### config.mk
export PLATFORM = ihp-sg13g2
export DESIGN_NAME = huffman_arbiter
export DESIGN_NICKNAME = d
export VERILOG_FILES = /design/src/rtl/huffman_arb_pkg.sv /design/src/rtl/rr_pick2.sv /design/src/rtl/huffman_arbiter.sv
export SDC_FILE = /design/constraint.sdc
export NUM_CORES = 1
export LEC_CHECK = 0
export ABC_AREA = 0
export ABC_CLOCK_PERIOD_IN_PS = 1600
export BUFFER_PORTS_ARGS = -buffer_cell sg13g2_buf_2
export CORE_ASPECT_RATIO = 1.1
export CORE_MARGIN = 20
export CORE_UTILIZATION = 40
export CTS_CLUSTER_DIAMETER = 80
export CTS_CLUSTER_SIZE = 5
export DETAILED_ROUTE_END_ITERATION = 16
export PLACE_DENSITY_LB_ADDON = 0.3
export SETUP_SLACK_MARGIN = 0.3
export SLEW_MARGIN = 20
export SYNTH_ARGS = -nofsm -noshare
export SYNTH_HDL_FRONTEND = slang
export SYNTH_SLANG_ARGS = --single-unit
### constraint.sdc
create_clock -name clock -period 1.6 [get_ports clock]
set_clock_uncertainty 0.1 [all_clocks]
set_input_delay 0.48 -clock clock [delete_from_list [all_inputs] [get_ports clock]]
set_output_delay 0.48 -clock clock [all_outputs]
set_load 0.01 [all_outputs]
### src/rtl/huffman_arb_pkg.sv
// rtl/huffman_arb_pkg.sv - shared types and constants for the two-way Huffman coder arbiter
package huffman_arb_pkg;

    localparam int DATA_W_DEF = 32;

    localparam logic REQ0 = 1'b0;
    localparam logic REQ1 = 1'b1;

    typedef enum logic [1:0] {
        ST_IDLE,
        ST_ISSUE,
        ST_RDWAIT
    } state_t;

endpackage

### src/rtl/rr_pick2.sv
// rtl/rr_pick2.sv - two-way grant selection: live lock owner first, then round-robin
module rr_pick2
    import huffman_arb_pkg::*;
(
    input  logic [1:0] req,
    input  logic       last,
    input  logic       lock_owner_valid,
    input  logic       lock_owner,
    output logic       grant
);

    always_comb begin
        grant = REQ0;
        if (lock_owner_valid && req[lock_owner]) begin
            grant = lock_owner;
        end else if (req == 2'b11) begin
            grant = ~last;
        end else if (req[1]) begin
            grant = REQ1;
        end
    end

endmodule

### src/rtl/huffman_arbiter.sv
// rtl/huffman_arbiter.sv - arbitrates two Avalon-MM requesters onto one Huffman coder slave
module huffman_arbiter
    import huffman_arb_pkg::*;
#(
    parameter int DATA_W = DATA_W_DEF
) (
    input  logic              clock,
    input  logic              reset,
    input  logic              req0_read,
    input  logic              req0_write,
    input  logic [DATA_W-1:0] req0_writedata,
    input  logic              req0_lock,
    output logic              req0_waitrequest,
    output logic [DATA_W-1:0] req0_readdata,
    output logic              req0_readdatavalid,
    input  logic              req1_read,
    input  logic              req1_write,
    input  logic [DATA_W-1:0] req1_writedata,
    input  logic              req1_lock,
    output logic              req1_waitrequest,
    output logic [DATA_W-1:0] req1_readdata,
    output logic              req1_readdatavalid,
    output logic              cod_chipselect,
    output logic              cod_read,
    output logic              cod_write,
    output logic [DATA_W-1:0] cod_writedata,
    input  logic [DATA_W-1:0] cod_readdata,
    output logic              busy
);

    state_t state;
    logic   grant;
    logic   last;
    logic   lock_valid;
    logic   lock_owner;
    logic   pick;

    logic [1:0] req_any;
    logic [1:0] lock_in;
    logic       owner_lock_live;
    logic       issue;
    logic       g_read;
    logic       g_write;
    logic       g_lock;
    logic [DATA_W-1:0] g_wdata;

    assign req_any = {req1_read | req1_write, req0_read | req0_write};
    assign lock_in = {req1_lock, req0_lock};
    // A lock only steers selection while its owner still asserts lock.
    assign owner_lock_live = lock_valid & lock_in[lock_owner];

    rr_pick2 u_pick (
        .req              (req_any),
        .last             (last),
        .lock_owner_valid (owner_lock_live),
        .lock_owner       (lock_owner),
        .grant            (pick)
    );

    assign g_read  = grant ? req1_read      : req0_read;
    assign g_write = grant ? req1_write     : req0_write;
    assign g_lock  = grant ? req1_lock      : req0_lock;
    assign g_wdata = grant ? req1_writedata : req0_writedata;
    assign issue   = (state == ST_ISSUE);

    // Write beats read when both are held; the read is simply not issued.
    assign cod_chipselect   = issue;
    assign cod_write        = issue & g_write;
    assign cod_read         = issue & g_read & ~g_write;
    assign cod_writedata    = issue ? g_wdata : '0;
    assign req0_waitrequest = ~(issue && (grant == REQ0));
    assign req1_waitrequest = ~(issue && (grant == REQ1));
    assign busy             = (state != ST_IDLE);

    always_ff @(posedge clock) begin
        if (reset) begin
            state              <= ST_IDLE;
            grant              <= REQ0;
            last               <= REQ1;
            lock_valid         <= 1'b0;
            lock_owner         <= REQ0;
            req0_readdata      <= '0;
            req1_readdata      <= '0;
            req0_readdatavalid <= 1'b0;
            req1_readdatavalid <= 1'b0;
        end else begin
            req0_readdatavalid <= 1'b0;
            req1_readdatavalid <= 1'b0;
            case (state)
                ST_IDLE: begin
                    if (lock_valid && !lock_in[lock_owner]) begin
                        lock_valid <= 1'b0;
                    end
                    if (|req_any) begin
                        grant <= pick;
                        state <= ST_ISSUE;
                    end
                end
                ST_ISSUE: begin
                    last <= grant;
                    if (g_lock) begin
                        lock_valid <= 1'b1;
                        lock_owner <= grant;
                    end
                    state <= (g_read && !g_write) ? ST_RDWAIT : ST_IDLE;
                end
                ST_RDWAIT: begin
                    if (grant == REQ1) begin
                        req1_readdata      <= cod_readdata;
                        req1_readdatavalid <= 1'b1;
                    end else begin
                        req0_readdata      <= cod_readdata;
                        req0_readdatavalid <= 1'b1;
                    end
                    state <= ST_IDLE;
                end
                default: state <= ST_IDLE;
            endcase
        end
    end

endmodule

==> flow_summary.ini, run 1 <==
[setup_path]
path_class = flop to primary output
critPathCaptureType = primary output
cp_max_fo = 7
required_ns = 1.02
max_stage_delay_ns = 0.25
cp-start-kind = flop
cpMostUsedCell = buf_8
cpLargestDelayFamily = buffers and inverters
cp.arrival_ns = 1.06
critPathBufInv = 3
path_cells = buf_8, buf_8, nand2b_1, a21oi_2, buf_2
cp_slowest_cell = dfrbpq_2

[yosys]
yosysTopAreaCellShare = 0.511
synth_area_um2 = 6900
yosysWarnings = 1
ys_seq_area_frac = 0.511
synth_cell_type_count = 24
ys_ff_latch = 72
yosys.area.top_type = dfrbpq_1
avgSynthCellArea_um2 = 15.7
syn_inst = 440
synthTopCellsByArea = dfrbpq_1 51%, nand2_1 14%, a21oi_1 9.3%, a21oi_2 6.3%, nand2_2 4.7%

[floorplanning]
start_util = 0.418
die_w_um = 165
dieArea_um2 = 29400
ioPinCount = 208
dieHeight_um = 178
core_area_um2 = 16500
rows = 35
num_tap_cells = 0

[power_and_ir_drop]
pwr_density_cell_nw_per_um2 = 404
p_leak_nw = 439
ir_worst_vdd_mv = 7.96
totalPowerFinal_mw = 4.31

[detailed_routing]
wl_per_cell_um = 25.6
metal4_length_um = 266
postRouteAntennaNets = 0
drt_iter0_drc = 166
vias = 3844
dr.pass1.iters = 4
drc = 0
wl_um = 19900
routed_via_density = 4.93
route.metal3.wl_um = 9280
wl_metal2_um = 10400

[global_route]
gr-total-overflow = 0
grt_first_pass_wirelength_um = 29400
first_global_vias = 4090
antenna_found_initial = 0
grt_max_degree = 17
globalRouteTotalUtil = 0.0901

[finish]
drive_gt1_frac = 0.468
final_net_count = 878
multi_input_area_um2 = 3150
diodes = 0
nFillCells = 877
area_growth_pct = 54.5
fin_util = 0.646
seqCellArea_um2 = 3530

[timing]
final-hold-violation-count = 0
rsz0062_at_grt = true
slew_violations = 0
finalCriticalPeriod_ns = 1.64
setup_viol = 27
min_period_over_period = 1.02
max_freq_ghz = 0.611
timing.final.ws_setup_ns = -0.0380
worst_slew_margin_rel = 0.894
worst_slew_pin_slew_ns = 0.265
drv_fanout = 1
fin_setup_tns_ns = -0.403
holdWs_ns = 0.193

[clocking]
cts_tree = done
clk_latency_ns = 0.33
h-tree-depth = 4
clk_pin_slew_ns = 0.03
clock_sinks = 72
root_buffer = buf_4
hold_buffers = 0
numCtsBuffers = 17
clk_path_buf_depth = 2

[place]
io_buffer_count = 207
dp_hpwl_um = 15900
pre_cts_slack_ns = 0.124
finalWeightedCongestion = 0.661

[status]
violations = max-fanout violations, negative setup slack
run_status = finished with violations

[job]
maxCapViolCount = 0

[hold_path]
hold_class = flop to flop
[cell usage after synthesis]
cell        n
inv_1       2
buf_8       6
nor2_1      6
a221oi_1    1
or2_1       1
and2_1      1
buf_1      20
buf_2       9
nand2b_1   36
nor3_1      4
nand2_2    30
a21oi_1    71
tiehi       1
nand2_1   137
nor2b_1     2
o21ai_1     3
nor4_1      1
a21oi_2    30
a21o_1      1
mux2_1      2
a22oi_1     1
inv_2       1
dfrbpq_1   72
nor2b_2     2
[routing by layer]
metal | vias up | global-route usage | part of all wire
Metal2 | 1697 | 0.219 | 0.52
Metal1 | 2086 | - | -
Metal3 | 61 | 0.148 | 0.47
Metal4 | 0 | 0 | 0.013
Metal5 | - | 0 | 0
[registers in the layout, summed over array words and instances (netlist names)]
register	count
req1_readdata	32
req0_readdatavalid	1
lock_owner	1
grant	1
last	1
state	2
lock_valid	1
req0_readdata	32
req1_readdatavalid	1
[cells in the final DEF (no fill, tap or decap)]
master,instances
buf_1,33
inv_8,1
buf_8,41
and2_2,1
nor2b_2,3
dfrbpq_2,3
buf_4,4
tiehi,72
nand2b_1,34
o21ai_1,3
buf_2,214
nand2_1,125
a21oi_1,54
nor2_1,5
nand2_2,42
a22oi_1,1
buf_16,4
nor3_1,3
a21o_1,1
a221oi_1,1
nand2b_2,2
nor3_2,1
inv_1,10
a21oi_2,47
dfrbpq_1,69
mux2_1,2
nor2b_1,1
or2_2,1
nor4_1,1
nor2_2,1
[layout make-up]
cell class | count | share of cell area
clock buffers | 17 | 0.0368
flip-flops and latches | 72 | 0.331
multi-input cells | 329 | 0.295
inverters | 3 | 0.00272
repair buffers | 279 | 0.281
tie cells | 72 | 0.0490
clock inverters | 8 | 0.00408
[worst register-to-register path, delay by kind of cell, from the launching register on]
| family | cells | stage delay, ns |
|---|---|---|
| AOI/OAI and AO/OA | 1 | 0.10 |
| buffers and inverters | 4 | 0.41 |
| DFF | 1 | 0.27 |
| and+or+nand+nor | 2 | 0.21 |
[final timing paths]
path,cells after the start,end,slack (ns),startpoint
setup / recovery,5,cod_writedata[13],-0.04,grant$_SDFFE_PP0P_
hold / removal,2,req1_readdata[23]$_SDFFE_PP0P_,0.19,req1_readdata[23]$_SDFFE_PP0P_
setup reg to reg,7,req1_readdata[28]$_SDFFE_PP0P_,0.37,grant$_SDFFE_PP0P_
hold reg to reg,2,req1_readdata[23]$_SDFFE_PP0P_,0.19,req1_readdata[23]$_SDFFE_PP0P_
[where the power goes]
group / internal, mW / switching [mW]
clock: 0.768 / 0.514
combinational: 0.290 / 0.262
sequential: 2.46 / 0.0133
total: 3.52 / 0.789
[kinds of logic after synthesis]
kind of cell,after synthesis,synth area share
compound gates,107,0.166
buf+inv,38,0.0560
flops,72,0.511
mux,2,0.00526
other cells,1,0.00105
simple gates,220,0.261
[what timing repair did]
| action | CTS | global route |
|---|---|---|
| setup endpoints to repair | 53 | 81 |
| gates resized for setup | 72 | 31 |
| pin swaps | 34 | 6 |
| setup buffers | 13 | 6 |
[metrics by stage]
step	std cells	area [µm²]
finish	780	10700
global route	780	10700
CTS	774	10400
detailed placement	736	9420
global placement	735	9410
floorplan	511	7440
Power figures use the tool's default switching activity.
==> run 2, diff against run 1 <==
--- a/config.mk
+++ b/config.mk
@@ -6,7 +6,7 @@
 export NUM_CORES = 1
 export LEC_CHECK = 0
 export ABC_AREA = 0
-export ABC_CLOCK_PERIOD_IN_PS = 1600
+export ABC_CLOCK_PERIOD_IN_PS = 1500
 export BUFFER_PORTS_ARGS = -buffer_cell sg13g2_buf_2
 export CORE_ASPECT_RATIO = 1.1
 export CORE_MARGIN = 20
==> constraint.sdc (replaced) <==
create_clock -name clock -period 1.5 [get_ports clock]
set_clock_uncertainty 0.1 [all_clocks]
set_input_delay 0.45 -clock clock [delete_from_list [all_inputs] [get_ports clock]]
set_output_delay 0.45 -clock clock [all_outputs]
set_load 0.01 [all_outputs]
==> run 2 against run 1 <==
The flow still finishes with violations (max-fanout violations, negative setup slack). Clock power rose by 6%. Combinational power rose by 12%. Final cell count rose by 2.9%. Critical endpoint is now cod_writedata[18]. Largest cell class unchanged.
==> flow_summary.ini, run 2 (same netlist as run 1, synthesis figures left out) <==
[place]
dp_cells = 736
finalWeightedCongestion = 0.664
dp_hpwl_um = 15500
io_buffer_count = 207

[power_and_ir_drop]
comb_power_share = 0.134
swShare = 0.183
ir_worst_vdd_mv = 13.3
power_frac_seq = 0.571
pwr_density_cell_nw_per_um2 = 416
p_leak_nw = 431
switchingPower_mw = 0.844
clkPwrFrac = 0.294
internal_power_mw = 3.78

[detailed_routing]
drc = 0
wl_per_cell_um = 24.8
drt_iter0_drc = 176
wl_metal2_um = 10600
dr.pass1.iters = 4
routed_via_density = 4.92
metal4_length_um = 246
route.metal3.wl_um = 9110
postRouteAntennaNets = 0
wl_um = 19900
vias = 3952

[finish]
nFillCells = 807
reg_top3 = req0_readdata x32, req1_readdata x32, state x2
area_growth_pct = 61.2
final_cells = 803
final_net_count = 901
final_cell_mix = 214 x buf_2, 131 x nand2_1, 72 x tiehi, 58 x a21oi_2
diodes = 0
final_common_cell = buf_2
drive_gt1_frac = 0.499
fin_util = 0.674

[hold_path]
hold_depth = 3
worstHoldStart = cod_readdata[17]
hold_class = primary input to flop
holdPathEnd = req0_readdata[17]$_SDFFE_PP0P_

[floorplanning]
rows = 35
dieArea_um2 = 29400
dieHeight_um = 178
core_area_um2 = 16500
die_w_um = 165
ioPinCount = 208
num_tap_cells = 0
start_util = 0.418

[setup_path]
path_class = flop to primary output
r2r_start = grant$_SDFFE_PP0P_
ff2ff_setup_slack_ns = 0.35
cp.arrival_ns = 1.03
startpoint = grant$_SDFFE_PP0P_
max_stage_delay_ns = 0.22
worst-r2r-cell-count = 7
path_cells = buf_8, buf_8, nand2b_1, a21oi_1, buf_2
cpMostUsedCell = buf_8
required_ns = 0.95
cp-start-kind = flop
r2r-end = req1_readdata[31]$_SDFFE_PP0P_
critPathCaptureType = primary output
cp_slowest_cell = dfrbpq_2
cp_max_fo = 7

[global_route]
gr-total-overflow = 0
antenna_found_initial = 0
grt_first_pass_wirelength_um = 28400
globalRouteTotalUtil = 0.0875
grt_max_degree = 17
first_global_vias = 4019

[status]
violations = max-fanout violations, negative setup slack
run_status = finished with violations

[timing]
rsz0062_at_grt = true
final-hold-violation-count = 0
max_freq_ghz = 0.632
worst_slew_pin_slew_ns = 0.260
drv_fanout = 1
finalCriticalPeriod_ns = 1.58
timing.final.ws_setup_ns = -0.0812
slew_violations = 0
min_period_over_period = 1.05
setup_viol = 36
worst_slew_margin_rel = 0.896

[clocking]
numCtsBuffers = 17
clock_sinks = 72
root_buffer = buf_4
clk_pin_slew_ns = 0.03
h-tree-depth = 4
hold_buffers = 0
clk_path_buf_depth = 2
clk_latency_ns = 0.33
cts_tree = done

[job]
maxCapViolCount = 0
==> run 2: cell types whose count changed in the layout (fill, tap and decap cells not counted), moves of 2 or more <==
cell / before / now
dfrbpq_1: 69 / 49
buf_1: 33 / 43
nand2_1: 125 / 131
a21oi_1: 54 / 43
a21oi_2: 47 / 58
buf_16: 4 / 6
dfrbpq_2: 3 / 23
buf_8: 41 / 49
buf_4: 4 / 7
nand2_2: 42 / 36
==> run 2: timing repair <==
action                                  4_1_cts  5_1_grt
endpoints found under the setup margin       63      138
resized for setup                            70       80
pin swaps                                    33        6
setup buffers                                14       28
==> run 2: how the worst max path moves through the flow <==
stage / slack (ns) / endpoint
floorplan: 0.27 / cod_read
global placement: 0.10 / cod_read
detailed placement: 0.07 / cod_read
CTS: -0.05 / cod_writedata[14]
global route: -0.13 / cod_writedata[18]
finish: -0.08 / cod_writedata[18]
==> run 2: per-stage QoR <==
| stage | hold WS [ns] | setup WS (ns) | cell area [µm²] | power (mW) | TNS (ns) |
|---|---|---|---|---|---|
| 2_1_floorplan | 0.175 | 0.267 | 7440 | 2.87 | 0 |
| 3_3_place_gp | 0.184 | 0.105 | 9420 | 3.09 | 0 |
| 3_5_place_dp | 0.188 | 0.0683 | 9420 | 3.10 | 0 |
| 4_1_cts | 0.176 | -0.0460 | 10300 | 4.56 | -1.21 |
| 5_1_grt | 0.150 | -0.130 | 11100 | 4.79 | -3.55 |
| 6_report | 0.189 | -0.0812 | 11100 | 4.63 | -1.46 |
==> run 2: routing by layer <==
layer | part of all wire | GRT usage | vias up
Metal1 | - | - | 2134
Metal2 | 0.53 | 0.212 | 1759
Metal3 | 0.46 | 0.145 | 59
Metal4 | 0.012 | 0.000153 | 0
Metal5 | 0 | 0 | -
==> run 2: power by group through the flow <==
stage	registers (mW)	clock network (mW)	logic [mW]
final	2.64	1.36	0.621
after global routing	2.64	1.49	0.665
after CTS	2.64	1.39	0.528
after detailed placement	2.66	0	0.439
after global placement	2.66	0	0.428
after floorplan	2.66	0	0.209
==> run 2: cell type report <==
type / instances / area (µm²) / share of cell area
sequential: 72 / 3570 / 0.321
tie: 72 / 523 / 0.0470
multi-input combinational: 329 / 3180 / 0.286
timing repair buffer: 302 / 3390 / 0.305
clock inverter: 8 / 43.5 / 0.00391
clock buffer: 17 / 392 / 0.0352
inverter: 3 / 29.0 / 0.00261
==> run 2: critical path, delay by kind of cell (launching register included) <==
kind,cells,cell delay [ns]
DFF,1,0.22
and+or+nand+nor,1,0.09
buffers and inverters,3,0.30
AOI/OAI and AO/OA,1,0.09
